==> config.mk <==
export PLATFORM = asap7
export DESIGN_NAME = seq_divider
export DESIGN_NICKNAME = d
export VERILOG_FILES = /design/src/rtl/div_pkg.sv /design/src/rtl/div_step.sv /design/src/rtl/seq_divider.sv
export SDC_FILE = /design/constraint.sdc
export NUM_CORES = 1
export LEC_CHECK = 0
export ABC_CLOCK_PERIOD_IN_PS = 750
export BUFFER_PORTS_ARGS = -buffer_cell BUFx2_ASAP7_75t_R
export CAP_MARGIN = 25
export CORE_MARGIN = 1.5
export CORE_UTILIZATION = 25
export CORNER = BC
export CTS_CLUSTER_SIZE = 28
export DETAILED_ROUTE_END_ITERATION = 7
export GPL_ROUTABILITY_DRIVEN = 0
export PLACE_DENSITY = 0.46
export REMOVE_ABC_BUFFERS = 1
export SLEW_MARGIN = 25
export SYNTH_ARGS = -nofsm -noshare
export SYNTH_HDL_FRONTEND = slang
export SYNTH_SLANG_ARGS = --single-unit
==> constraint.sdc <==
# times in ps, capacitances in fF
create_clock -name clk -period 750 [get_ports clk]
set_clock_uncertainty 20 [all_clocks]
set_input_delay 150 -clock clk [delete_from_list [all_inputs] [get_ports clk]]
set_output_delay 150 -clock clk [all_outputs]
set_load 2 [all_outputs]
==> src/rtl/div_pkg.sv <==
// Shared types and constants for the sequential restoring divider.
package div_pkg;

  localparam int unsigned DIV_WIDTH     = 16;
  localparam int unsigned DIV_OUT_WIDTH = 32;
  localparam int unsigned DIV_CNT_W     = $clog2(DIV_WIDTH + 1);

  localparam logic [DIV_OUT_WIDTH-1:0] DIV_ZERO_RESULT = '1;

  typedef enum logic [1:0] {
    IDLE,
    CALC,
    DONE
  } state_e;

endpackage

==> src/rtl/div_step.sv <==
// One restoring-division iteration: shift {rem,quo} left, trial-subtract, restore on borrow.
module div_step #(
  parameter int unsigned WIDTH = 16
) (
  input  logic [WIDTH:0]   rem_i,
  input  logic [WIDTH-1:0] quo_i,
  input  logic [WIDTH-1:0] div_i,
  output logic [WIDTH:0]   rem_o,
  output logic [WIDTH-1:0] quo_o
);

  localparam int unsigned RemW = WIDTH + 1;

  logic [WIDTH:0] rem_sh;
  logic [WIDTH:0] trial;

  always_comb begin
    rem_sh = RemW'({rem_i, quo_i[WIDTH-1]});
    trial  = rem_sh - {1'b0, div_i};
    // The MSB of the trial result is the borrow: set means the divisor did not fit.
    if (trial[WIDTH]) begin
      rem_o = rem_sh;
      quo_o = {quo_i[WIDTH-2:0], 1'b0};
    end else begin
      rem_o = trial;
      quo_o = {quo_i[WIDTH-2:0], 1'b1};
    end
  end

endmodule

==> src/rtl/seq_divider.sv <==
// Sequential restoring divider with start/done handshake, one quotient bit per clock.
// Optional SIGNED_DIV_EN: two's-complement operands, truncating division, sign-extended results.
module seq_divider
  import div_pkg::*;
#(
  parameter int unsigned WIDTH     = DIV_WIDTH,
  parameter int unsigned OUT_WIDTH = DIV_OUT_WIDTH
) (
  input  logic                 clk,
  input  logic                 rst,
  input  logic                 start,
  input  logic [WIDTH-1:0]     inputA,
  input  logic [WIDTH-1:0]     inputB,
  output logic                 busy,
  output logic                 done,
  output logic [OUT_WIDTH-1:0] resDiv,
  output logic [OUT_WIDTH-1:0] resMod,
  output logic                 divZero
);

  localparam int unsigned CntW = $clog2(WIDTH + 1);

  state_e             state_q;
  logic [CntW-1:0]    cnt_q;
  logic [WIDTH:0]     rem_q;
  logic [WIDTH-1:0]   quo_q;
  logic [WIDTH-1:0]   dvs_q;
  logic               zero_q;
  logic [WIDTH:0]     rem_d;
  logic [WIDTH-1:0]   quo_d;
  logic [WIDTH-1:0]   a_mag;
  logic [WIDTH-1:0]   b_mag;
  logic [OUT_WIDTH-1:0] div_res;
  logic [OUT_WIDTH-1:0] mod_res;

`ifdef SIGNED_DIV_EN
  logic a_neg;
  logic b_neg;
  logic q_neg_q;
  logic r_neg_q;

  assign a_neg = inputA[WIDTH-1];
  assign b_neg = inputB[WIDTH-1];
  assign a_mag = a_neg ? WIDTH'(-inputA) : inputA;
  assign b_mag = b_neg ? WIDTH'(-inputB) : inputB;
`else
  assign a_mag = inputA;
  assign b_mag = inputB;
`endif

  div_step #(.WIDTH(WIDTH)) u_step (
    .rem_i (rem_q),
    .quo_i (quo_q),
    .div_i (dvs_q),
    .rem_o (rem_d),
    .quo_o (quo_d)
  );

  // Final results, widened first so that a negated 2^(WIDTH-1) magnitude stays positive.
  always_comb begin
    div_res = OUT_WIDTH'(quo_q);
    mod_res = OUT_WIDTH'(rem_q[WIDTH-1:0]);
`ifdef SIGNED_DIV_EN
    if (q_neg_q) div_res = -div_res;
    if (r_neg_q) mod_res = -mod_res;
`endif
  end

  // A zero divisor takes one pass through CALC with count 0, so done lands after edge 1.
  always_ff @(posedge clk) begin
    if (rst) begin
      state_q <= IDLE;
      busy    <= 1'b0;
      done    <= 1'b0;
      resDiv  <= '0;
      resMod  <= '0;
      divZero <= 1'b0;
      cnt_q   <= '0;
      rem_q   <= '0;
      quo_q   <= '0;
      dvs_q   <= '0;
      zero_q  <= 1'b0;
`ifdef SIGNED_DIV_EN
      q_neg_q <= 1'b0;
      r_neg_q <= 1'b0;
`endif
    end else begin
      case (state_q)
        IDLE: begin
          if (start) begin
            state_q <= CALC;
            busy    <= 1'b1;
            divZero <= 1'b0;
            rem_q   <= '0;
            quo_q   <= a_mag;
            dvs_q   <= b_mag;
            zero_q  <= (inputB == '0);
            cnt_q   <= (inputB == '0) ? '0 : CntW'(WIDTH);
`ifdef SIGNED_DIV_EN
            q_neg_q <= a_neg ^ b_neg;
            r_neg_q <= a_neg;
`endif
          end
        end
        CALC: begin
          if (cnt_q == '0) begin
            state_q <= DONE;
            busy    <= 1'b0;
            done    <= 1'b1;
            divZero <= zero_q;
            resDiv  <= zero_q ? '1 : div_res;
            resMod  <= zero_q ? '1 : mod_res;
          end else begin
            rem_q <= rem_d;
            quo_q <= quo_d;
            cnt_q <= cnt_q - CntW'(1);
          end
        end
        DONE: begin
          done    <= 1'b0;
          state_q <= IDLE;
        end
        default: state_q <= IDLE;
      endcase
    end
  end

endmodule
== Yosys cells after proc, flatten, opt, wreduce, memory -nomap -nowiden ==
Cells that the tools add are included.

* Flip-flop bits (word level): 123
* Bits in latches: 0
* RAM bits: 0
* Memory bits (read-only): 0
* Output and inout port bits: 67
* Memories: 0

* $add $sub $neg: 2
* Multiply operators: 0
* Div/mod/pow operators: 0
* Magnitude comparators: 0
* Eq/ne operators: 5
* Shift operators: 0
* Multiplexer cells: 25
* Bitwise operators: 0
* Reductions and logical operators: 11

{| class="wikitable"
|+ Operators by type and width
! operator !! count
|-
| two-way mux 16 bit || 5
|-
| two-way mux 32 bit || 2
|-
| one-hot mux 16 bit (2 select lines) || 2
|-
| subtractor 17 x 16 -> 17 bit || 1
|-
| zero test 16 bit || 1
|-
| two-way mux 5 bit || 3
|-
| one-hot mux 5 bit (2 select lines) || 1
|-
| AND reduction 2 bit || 4
|-
| two-way mux 1 bit || 6
|-
| != test 2 bit (second input constant) || 3
|-
| one-hot mux 1 bit (2 select lines) || 3
|-
| AND reduction 3 bit || 2
|-
| zero test 5 bit || 1
|-
| subtractor 5 x 1 -> 5 bit (second input constant) || 1
|-
| two-way mux 2 bit || 2
|-
| one-hot mux 2 bit (2 select lines) || 1
|-
| nonzero test 2 bit || 2
|-
| equality test 2 x 1 -> 1 bit (second input constant) || 1
|-
| equality test 2 bit (second input constant) || 1
|-
| zero test 2 bit || 1
|}

== Longest topological paths before layout ==
Gate-level depths: netlist of run 1.

* Depth after elaboration: 4
* Depth in mapped cells: 12
* Mapped depth without buffers: 11

== Cells and area by module ==
A second synthesis of run 1 with hierarchy kept.

* Cell total of the unflattened synthesis: 654
* Area, all modules: 83.281 µm²

{| class="wikitable"
|+ Modules (own cells, without submodules)
! module !! instances !! cells each !! area an instance (µm²)
|-
| seq_divider || 1 || 455 || 61.207
|-
| div_step || 1 || 199 || 22.074
|}

== Worst setup path after synthesis of run 1 ==
Ideal clock, no wire load.

* Kind: flip-flop to flip-flop
* Start: reg quo_q[15]
* End: reg rem_q[8]
* Setup time: 14.6 ps
* Arrival: 271.7 ps
* Data required time: 715.4 ps
* Slack: 443.7 ps
* Stages on the path, launching flop included: 13
* Clock period less this slack: 306.3 ps
* Cell sequence: DFFHQNx1 > INVx1 > NOR2x1 > FAx1 > MAJx2 > MAJx2 > AO21x2 > AND3x1 > OR3x2 > AND2x4 > BUFx12f > OR3x2 > NAND3x2

* Word-level cells in the longest chain between the ends: 4

{| class="wikitable"
|+ Ends and longest elaborated chain
! what !! RTL line !! text
|-
| from (decl) || seq_divider.sv:26 || <nowiki>logic [WIDTH-1:0] quo_q;</nowiki>
|-
| from (signal assigned) || seq_divider.sv:95 || <nowiki>quo_q <= a_mag;</nowiki>
|-
| from (signal assigned) || seq_divider.sv:115 || <nowiki>quo_q <= quo_d;</nowiki>
|-
| subtractor 17 x 16 -> 17 bit || div_step.sv:19 || <nowiki>trial = rem_sh - {1'b0, div_i};</nowiki>
|-
| two-way mux 16 bit || div_step.sv:21 || <nowiki>if (trial[WIDTH]) begin</nowiki>
|-
| two-way mux 16 bit || seq_divider.sv:106 || <nowiki>if (cnt_q == '0) begin</nowiki>
|-
| one-hot mux 16 bit (2 select lines) || seq_divider.sv:88 || <nowiki>case (state_q)</nowiki>
|-
| to (signal assigned) || seq_divider.sv:114 || <nowiki>rem_q <= rem_d;</nowiki>
|-
| to (decl) || seq_divider.sv:25 || <nowiki>logic [WIDTH:0] rem_q;</nowiki>
|}

No other way between the ends. The select of a mux whose other input is x is not followed.
A chain may end at the register's enable or synchronous reset.

==> summary.md, run 1 <==
| Metric | Value |
|---|---|
| TNS Setup | `0 ps` |
| Fmax | `approximately 2700 MHz` |
| Peak supply drop | `1.600 mV` |
| Leakage | `53.31 nW` |
| WHS Endpoint | `resMod[15]$_SDFFE_PP0P_` |
| Core Region | `about 300 sq um` |
| Vias | `~5300` |
| YS warnings | `1` |
| Initial DRC count | `between 100 and 150` |
| CP endpoint kind | `flip-flop` |
| Synth area leaders | `DFFHQNx1, AOI211x1, AND3x1` |
| Latest clock arrival within the worst-skew pair | `roughly 52 ps` |
| Worst Hold Launch | `resMod[15]$_SDFFE_PP0P_` |
| Final Util | `0.2852` |
| Die area | `between 400 and 500 sq um` |
| Slew headroom | `0.3926` |
| Global-route wire length before repair | `about 2.7 mm` |
| Cell Pwr Density | `roughly 6400 nW/um^2` |
| Syn avg cell area | `between 0.1 and 0.15 sq um` |
| Gr ovfl total | `0` |
| Detailed-router iteration count before antenna repair | `3` |
| Mapped Cells | `574` |
| Setup bufs post-CTS | `0` |
| Setup CP Type | `in -> reg` |
| Final instance area | `85.95 sq um` |
| CTS tree | `done` |
| R2R setup slack | `around 420 ps` |
| Maxcap violations | `0` |
| CTS Hold Buffers Added | `0` |
| CP required | `a little under 800 ps` |
| WL final | `between 1.5 and 2 mm` |
| Via/cell ratio | `about 7` |
| GRT Resource Usage Total | `0.05051` |
| Hold depth | `1` |
| Top-Level Pins | `102` |
| Ys async rst share | `0` |
| Placed Cells | `between 700 and 800` |
| Post-CTS sizing | `0` |
| Register area | `~27 sq um` |
| Synth cell types | `between 40 and 50` |
| Dominant synthesized flop cell | `DFFHQNx1` |
| Filler cell count | `1417` |
| Final Hold Viols | `0` |
| Unrepaired setup endpoints after global routing | `false` |
| M4 wire len | `about 110 microns` |
| Worst flop-to-flop path startpoint | `quo_q[15]$_SDFFE_PP0P_` |
| Net count, final | `~670` |
| Site Rows | `between 60 and 70` |
| Die width | `a little over 20 microns` |
| Clock Sinks | `between 90 and 100` |
| Crit path arrival time | `396 ps` |
| Synth top area share | `0.3515` |
| Ant diodes | `0` |
| Final Max Tran Viols | `0` |
| Seq/Total Area, Yosys | `0.3515` |
| H-tree depth | `3` |
| Port bufs | `about 100` |
| Top routing layer used | `M5` |
| Most common cell after layout, fill and taps aside | `BUFx2` |
| Finished Layout Cells | `~760` |
| Minimum clock period | `368.0 ps` |
| Ratio of cells with drive above 1 in the final layout | `0.4069` |
| Detail Placement HPWL | `about 1.3 mm` |
| Status | `complete, no violations` |
| Most frequent cells in the layout | `BUFx2, DFFHQNx1, AND3x1` |
| Worst reg-to-reg path cell count | `11` |
| Critical Path Fanout Max | `29` |
| Clock tree buffer depth | `2` |
| Finish-stage setup viols | `0` |
| CTS root buf | `BUFx4` |
| Multi-input logic area | `around 42 sq um` |
| Die height | `between 20 and 25 microns` |
| HP Class | `reg -> reg` |
| Routed wl M3 | `794 microns` |
| Initial Util | `0.2532` |
| Routed len/inst | `around 2.3 microns` |
| Crit share post-route | `0.4906` |
| M2 WL | `around 740 microns` |
| Critical Path Start Type | `input pin` |
| Mapped Area | `about 76 sq um` |
| FF-to-FF End | `rem_q[7]$_SDFFE_PP0P_` |
| #FFs+latches synth | `between 90 and 100` |
| P&R area growth vs syn | `12.61%` |
| Largest net degree at the start of global routing | `38` |
| Cts bufs inserted | `9` |
| Post-route ant nets | `0` |
| Clock transition at path regs | `around 22 ps` |
| Hold_ws | `around 20 ps` |
| Slew @ Worst Pin | `slightly below 200 ps` |
| Vias in the first global route | `slightly above 5000` |
| Dpl cell area | `between 80 and 90 sq um` |
| Residual DRC count | `0` |
| Cell taking the most area after synthesis | `DFFHQNx1` |
[cell usage after synthesis, types with 2 or more instances]
library cell,instances
DFFHQNx1,92
BUFx2,61
AND3x1,58
INVx1,53
AOI211x1,50
NAND2x1,40
OA211x2,36
AND2x2,26
XNOR2x2,24
OR3x1,17
AO21x1,14
OR2x2,14
AO22x1,9
OA21x2,8
AO32x1,7
NOR2x1,7
AOI21x1,6
INVx2,5
MAJx2,5
OR4x1,5
OAI22x1,4
AND4x1,3
NAND3x1,3
XOR2x2,3
AO21x2,2
AO221x1,2
OR3x2,2
XNOR2x1,2
[cell type report]
cell class | instances | share of cell area
clock buffers | 10 | 0.01578
clock inverters | 6 | 0.01272
inverters | 58 | 0.03036
multi-input cells | 361 | 0.4891
flip-flops and latches | 92 | 0.3121
well taps | 128 | 0.04343
repair buffers | 107 | 0.09652
[through the flow]
step,worst slack [ps],power [mW]
floorplan,338.5,0.3897
global route,368.1,0.5732
global placement,292.5,0.4273
CTS,348.2,0.5567
detailed placement,288.9,0.4282
finish,382.0,0.5540
[how the worst max path moves through the flow]
stage,startpoint,to,slack (ps),depth (start not counted)
CTS,start,cnt_q[3]$_SDFFE_PP0P_,348,7
finish,rst,rem_q[8]$_SDFFE_PP0P_,382,6
global placement,start,cnt_q[3]$_SDFFE_PP0P_,292,7
global route,rst,rem_q[8]$_SDFFE_PP0P_,368,6
floorplan,start,cnt_q[3]$_SDFFE_PP0P_,338,6
detailed placement,start,cnt_q[3]$_SDFFE_PP0P_,289,7
[worst max-delay path: stages]
cell and delay, ps:
BUFx2 40, INVx1 79, AND2x2 46, NAND2x1 33
OR2x2 27, NAND3x2 7
[sequential cells by signal (all words and copies together) (netlist names), 2 cells and up]
register  flops
state_q       2
resDiv       17
rem_q        16
cnt_q         5
resMod       16
quo_q        16
dvs_q        16
[report_power, final]
part | switching (mW) | leakage [nW] | total [mW] | internal [mW]
clock network | 0.0784 | 1.75 | 0.133 | 0.0549
logic | 0.0882 | 36.6 | 0.179 | 0.0911
registers | 0.0208 | 15.0 | 0.241 | 0.221
total | 0.187 | 53.3 | 0.554 | 0.367
[metal layers]
metal | track usage | up-vias
M1 | - | 2085
M2 | 0.1152 | 2886
M3 | 0.09836 | 225
M4 | 0.01449 | 86
M5 | 0.01809 | 0
M6 | 0 | 0
M7 | 0 | -
[cell families after synthesis]
logic type      share of synthesized area
xor+xnor                          0.06132
fa+ha+maj                         0.01127
flops                              0.3515
buf+inv                           0.09780
compound gates                     0.2588
simple gates                       0.2193
No activity file was read; power rests on OpenSTA's default activity.
==> run 2, diff against run 1 <==
--- a/config.mk
+++ b/config.mk
@@ -5,7 +5,7 @@
 export SDC_FILE = /design/constraint.sdc
 export NUM_CORES = 1
 export LEC_CHECK = 0
-export ABC_CLOCK_PERIOD_IN_PS = 750
+export ABC_CLOCK_PERIOD_IN_PS = 350
 export BUFFER_PORTS_ARGS = -buffer_cell BUFx2_ASAP7_75t_R
 export CAP_MARGIN = 25
 export CORE_MARGIN = 1.5
==> constraint.sdc (replaced) <==
# times in ps, capacitances in fF
create_clock -name clk -period 350 [get_ports clk]
set_clock_uncertainty 20 [all_clocks]
set_input_delay 70 -clock clk [delete_from_list [all_inputs] [get_ports clk]]
set_output_delay 70 -clock clk [all_outputs]
set_load 2 [all_outputs]
==> run 2 against run 1 <==
  * Final cell count grew 0.26%
  * Clock power up 89%
  * Worst hold slack lost 4.2 ps
  * Largest cell class unchanged
  * Critical endpoint is now rem_q[7]$_SDFFE_PP0P_
  * Largest power group unchanged
  * Routed wire length increased by 1.6%
  * Critical path type is now reg -> reg
  * Sequential cell count stayed put
  * Critical path depth increased by 5
==> summary.md, run 2 (same netlist as run 1, synthesis figures left out) <==
| Metric | Value |
|---|---|
| Minimum clock period | `about 320 ps` |
| WL final | `approximately 1.8 mm` |
| Most common cell after layout, fill and taps aside | `BUFx2` |
| Leakage | `around 53 nW` |
| Clock share of power | `0.219` |
| Largest net degree at the start of global routing | `35` |
| GRT Resource Usage Total | `0.05096` |
| Cell Pwr Density | `13410 nW/um^2` |
| Top-Level Pins | `between 100 and 150` |
| Finish-stage setup viols | `0` |
| Die height | `slightly above 20 microns` |
| Slew headroom | `0.6001` |
| Gr ovfl total | `0` |
| Logic pwr share | `0.332` |
| Core Region | `roughly 300 sq um` |
| Vias | `roughly 5300` |
| Final Hold Viols | `0` |
| Global-route wire length before repair | `between 2 and 3 mm` |
| Site Rows | `64` |
| Crit path arrival time | `roughly 350 ps` |
| Port bufs | `101` |
| Final Max Tran Viols | `0` |
| Clock Sinks | `92` |
| TNS Setup | `0 ps` |
| Clock transition at path regs | `between 20 and 25 ps` |
| Via/cell ratio | `a little under 7` |
| CP required | `roughly 370 ps` |
| Status | `complete, no violations` |
| Post-route ant nets | `0` |
| Detailed-router iteration count before antenna repair | `6` |
| M4 wire len | `roughly 90 microns` |
| Setup CP Type | `reg -> reg` |
| Cts bufs inserted | `9` |
| M2 WL | `784 microns` |
| Die width | `between 20 and 25 microns` |
| Filler cell count | `~1400` |
| Sequential fraction of design power | `0.449` |
| Routed wl M3 | `approximately 800 microns` |
| P_int | `0.7450 mW` |
| Max reg flops | `17` |
| Detail Placement HPWL | `1.340 mm` |
| Maxcap violations | `0` |
| Most frequent cells in the layout | `BUFx2, DFFHQNx1, AND3x1` |
| Latest clock arrival within the worst-skew pair | `roughly 52 ps` |
| Largest Register | `resDiv` |
| Setup bufs post-CTS | `0` |
| CTS tree | `done` |
| P&R area growth vs syn | `12.24%` |
| Setup Slack @ Placement | `between 20 and 30 ps` |
| Residual DRC count | `0` |
| Post-CTS sizing | `0` |
| Unrepaired setup endpoints after global routing | `false` |
| Crit share post-route | `0.9181` |
| Slew @ Worst Pin | `between 100 and 150 ps` |
| P_sw | `slightly above 0.4 mW` |
| Clock tree buffer depth | `2` |
| H-tree depth | `3` |
| HP Class | `in -> reg` |
| CP endpoint kind | `flip-flop` |
| Initial Util | `0.2532` |
| Hold_ws | `about 16 ps` |
| Die area | `between 400 and 500 sq um` |
| Routed len/inst | `2.313 microns` |
| Peak supply drop | `2.513 mV` |
| Net count, final | `667` |
| Final WS setup | `~29 ps` |
| Fmax | `roughly 3100 MHz` |
| Critical Path Start Type | `flip-flop` |
| Finished Layout Cells | `764` |
| Critical Path Fanout Max | `15` |
| Switching Fraction | `0.3514` |
| CTS Hold Buffers Added | `0` |
| Vias in the first global route | `around 5000` |
| CTS root buf | `BUFx4` |
| Initial DRC count | `between 100 and 150` |
| Ratio of cells with drive above 1 in the final layout | `0.4088` |
| Ant diodes | `0` |
| Placed Cells | `between 700 and 800` |
run 2: cell count changes in the layout (fill, tap and decap cells not counted), sizes merged:
cell and change:
BUF +1, CKINVDC +1
run 2: worst max-delay path: stages (launching register included):
cell and delay [ps]:
DFFHQNx1 47, INVx1 15, NOR2x1 13, FAx1 22
MAJx2 26, MAJx2 22, AO21x2 24, AND3x1 17
OR3x2 34, NAND2x2 28, OR3x4 25, OA211x2 19
run 2: layout make-up:
cell class              instances  area [sq um]  share of cell area
multi-input cells             361         42.03              0.4906
flip-flops and latches         92         26.83              0.3131
repair buffers                109         8.121             0.09479
well taps                     128         3.732             0.04357
inverters                      58         2.610             0.03046
clock inverters                 7         1.429             0.01668
clock buffers                   9        0.9185             0.01072
run 2: per-layer routing:
metal,global-route usage,vias to the layer above,share of wire
M1,-,2090,-
M2,0.1218,2909,0.44
M3,0.09728,207,0.45
M4,0.01272,80,0.051
M5,0.01663,0,0.051
M6,0,0,0
M7,0,-,0
run 2: final timing paths:
| path | from | end | slack [ps] | depth (start not counted) |
|---|---|---|---|---|
| min reg2reg | resMod[5]$_SDFFE_PP0P_ | resMod[5]$_SDFFE_PP0P_ | 21 | 1 |
| min | inputB[11] | dvs_q[11]$_SDFFE_PP0P_ | 16 | 2 |
| max reg2reg | quo_q[15]$_SDFFE_PP0P_ | rem_q[7]$_SDFFE_PP0P_ | 29 | 11 |
| max | quo_q[15]$_SDFFE_PP0P_ | rem_q[7]$_SDFFE_PP0P_ | 29 | 11 |
run 2: metrics by stage:
stage	instance area, sq um	utilization	power (mW)
after floorplan	71.47	-	0.8351
after global placement	83.32	0.2765	0.9166
after detailed placement	83.32	0.2765	0.9165
after CTS	85.67	0.2842	1.159
after global routing	85.67	0.2842	1.192
final	85.67	0.2842	1.149
run 2: power by group through the flow:
stage	logic [mW]	registers, mW	clock network [mW]
after floorplan	0.308	0.527	0
after global placement	0.384	0.532	0
after detailed placement	0.384	0.533	0
after CTS	0.385	0.517	0.258
after global routing	0.401	0.520	0.271
final	0.381	0.516	0.251
==> run 3, diff against run 2 <==
--- a/config.mk
+++ b/config.mk
@@ -8,13 +8,15 @@
 export ABC_CLOCK_PERIOD_IN_PS = 350
 export BUFFER_PORTS_ARGS = -buffer_cell BUFx2_ASAP7_75t_R
 export CAP_MARGIN = 25
+export CELL_PAD_IN_SITES_DETAIL_PLACEMENT = 1
+export CELL_PAD_IN_SITES_GLOBAL_PLACEMENT = 1
 export CORE_MARGIN = 1.5
-export CORE_UTILIZATION = 25
+export CORE_UTILIZATION = 45
 export CORNER = BC
 export CTS_CLUSTER_SIZE = 28
 export DETAILED_ROUTE_END_ITERATION = 7
 export GPL_ROUTABILITY_DRIVEN = 0
-export PLACE_DENSITY = 0.46
+export PLACE_DENSITY = 0.84
 export REMOVE_ABC_BUFFERS = 1
 export SLEW_MARGIN = 25
 export SYNTH_ARGS = -nofsm -noshare
==> run 3 against run 2 <==
  * Sequential cell count unchanged
  * Critical path depth unchanged
  * Sequential power about the same
  * Non-clock buffer count up 1
  * Worst hold slack better by 1.7 ps
  * Via count up 1.0%
  * Critical endpoint unchanged
  * Register-to-register slack worse by 8 ps
  * First-iteration DRC count up 51%
  * Utilization up 23 points
  * Clock power up 18%
  * Total power up 4.0%
==> summary.md, run 3 (same netlist as run 1, synthesis figures left out) <==
| Metric | Value |
|---|---|
| Status | `complete, no violations` |
| CP endpoint kind | `flip-flop` |
| Filler cell count | `between 1000 and 1500` |
| Setup bufs post-CTS | `0` |
| Switching Fraction | `0.3333` |
| Core Region | `164.5 sq um` |
| Critical Path Fanout Max | `15` |
| Leakage | `between 50 and 60 nW` |
| Hold_ws | `around 18 ps` |
| Initial Util | `0.4641` |
| Crit path arrival time | `about 350 ps` |
| Gr ovfl total | `0` |
| Fmax | `~3000 MHz` |
| Dpl cell area | `a little over 80 sq um` |
| Ratio of cells with drive above 1 in the final layout | `0.4097` |
| Site Rows | `47` |
| Clock tree buffer depth | `2` |
| Finished Layout Cells | `about 730` |
| P_sw | `approximately 0.4 mW` |
| CTS Hold Buffers Added | `0` |
| WHS Endpoint | `dvs_q[4]$_SDFFE_PP0P_` |
| H-tree depth | `3` |
| Crit share post-route | `0.9410` |
| GR Util M2 | `0.1714` |
| Worst reg-to-reg path cell count | `11` |
| CP required | `between 300 and 400 ps` |
| Logic pwr share | `0.320` |
| Detail Placement HPWL | `1.285 mm` |
| Most used routing layer | `M3` |
| Ant diodes | `0` |
| Most frequent cells in the layout | `BUFx2, DFFHQNx1, AND3x1` |
| Critical Path Start Type | `flip-flop` |
| Worst Hold Launch | `inputB[4]` |
| Setup Slack @ Placement | `around 21 ps` |
| Register area | `roughly 27 sq um` |
| Finish-stage setup viols | `0` |
| Final Max Tran Viols | `0` |
| Setup CP Type | `reg -> reg` |
| R2R setup slack | `around 21 ps` |
| Peak supply drop | `between 4 and 5 mV` |
| CTS root buf | `BUFx4` |
| CTS tree | `done` |
| HP Class | `in -> reg` |
| TNS Setup | `0 ps` |
| Final Power | `1.195 mW` |
| Global-route wire length before repair | `2.754 mm` |
| Largest Register | `resDiv` |
| Net count, final | `around 670` |
| Placed Cells | `715` |
| Largest net degree at the start of global routing | `38` |
| Port bufs | `101` |
| Die width | `~16 microns` |
| Max reg flops | `17` |
| Cts bufs inserted | `9` |
| Slew @ Worst Pin | `approximately 130 ps` |
| Multi-input logic area | `approximately 42 sq um` |
| Hold depth | `2` |
| Sequential fraction of design power | `0.433` |
| Clock transition at path regs | `24 ps` |
| FF-to-FF End | `rem_q[7]$_SDFFE_PP0P_` |
| WL final | `1.738 mm` |
| Slew headroom | `0.5905` |
| Final Hold Viols | `0` |
| GRT Resource Usage Total | `0.08159` |
| Top-Level Pins | `between 100 and 150` |
| Routed len/inst | `2.378 microns` |
| Final instance area | `85.21 sq um` |
| Post-CTS sizing | `0` |
| Residual DRC count | `0` |
| Unrepaired setup endpoints after global routing | `false` |
| Die height | `~16 microns` |
| Initial DRC count | `approximately 190` |
| Most common cell after layout, fill and taps aside | `BUFx2` |
| Global routing usage on M4 | `0.01657` |
| Vias in the first global route | `between 5000 and 6000` |
| Vias | `between 5000 and 6000` |
| Final WS setup | `between 20 and 25 ps` |
| Final Util | `0.5181` |
| P_int | `around 0.8 mW` |
| Worst flop-to-flop path startpoint | `quo_q[15]$_SDFFE_PP0P_` |
| Post-route ant nets | `0` |
| Maxcap violations | `0` |
| Detailed-router iteration count before antenna repair | `4` |
| Cell Pwr Density | `between 10000 and 15000 nW/um^2` |
| Latest clock arrival within the worst-skew pair | `~51 ps` |
| P&R area growth vs syn | `11.63%` |
| Clock Sinks | `about 90` |
| Die area | `256.7 sq um` |
| Routing usage on M3 | `0.1728` |
| Via/cell ratio | `approximately 7.3` |
| Minimum clock period | `~330 ps` |
| Clock share of power | `0.247` |
-- run 3: how the worst max path moves through the flow --
| stage | startpoint | endpoint | slack [ps] | cells past startpoint |
|---|---|---|---|---|
| floorplan | state_q[0]$_SDFFE_PP0P_ | cnt_q[3]$_SDFFE_PP0P_ | 15 | 8 |
| detailed placement | quo_q[15]$_SDFFE_PP0P_ | rem_q[7]$_SDFFE_PP0P_ | 21 | 11 |
| global placement | quo_q[15]$_SDFFE_PP0P_ | rem_q[7]$_SDFFE_PP0P_ | 30 | 11 |
| finish | quo_q[15]$_SDFFE_PP0P_ | rem_q[7]$_SDFFE_PP0P_ | 21 | 11 |
| global route | quo_q[15]$_SDFFE_PP0P_ | rem_q[7]$_SDFFE_PP0P_ | 14 | 11 |
| CTS | quo_q[15]$_SDFFE_PP0P_ | rem_q[7]$_SDFFE_PP0P_ | 25 | 11 |
-- run 3: final cells by class --
class / instances / share of cell area
Inverter: 58 / 0.03063
Clock inverter: 5 / 0.01403
Sequential cell: 92 / 0.3149
Timing Repair Buffer: 110 / 0.09634
Multi-Input combinational cell: 361 / 0.4933
Tap cell: 94 / 0.03217
Clock buffer: 11 / 0.01865
-- run 3: per-layer routing --
layer  part of all wire  vias to the layer above  routed length (microns)
M1                    -                     2094                        -
M2                 0.38                     2893                      654
M3                 0.51                      255                      888
M4                0.057                       99                       99
M5                0.055                        0                       96
M6                    0                        0                        0
M7                    0                        -                        0
-- run 3: critical path: stages (launching register included) --
cell and delay (ps):
DFFHQNx1 48, INVx1 16, NOR2x1 13, FAx1 23
MAJx2 26, MAJx2 23, AO21x2 24, AND3x1 17
OR3x2 35, NAND2x2 30, OR3x4 25, OA211x2 19
-- run 3: power by group through the flow --
stage / combinational (mW) / sequential, mW / clock [mW]
2_1_floorplan: 0.308 / 0.527 / 0
3_3_place_gp: 0.378 / 0.532 / 0
3_5_place_dp: 0.383 / 0.533 / 0
4_1_cts: 0.384 / 0.517 / 0.296
5_1_grt: 0.400 / 0.521 / 0.308
6_report: 0.383 / 0.517 / 0.295
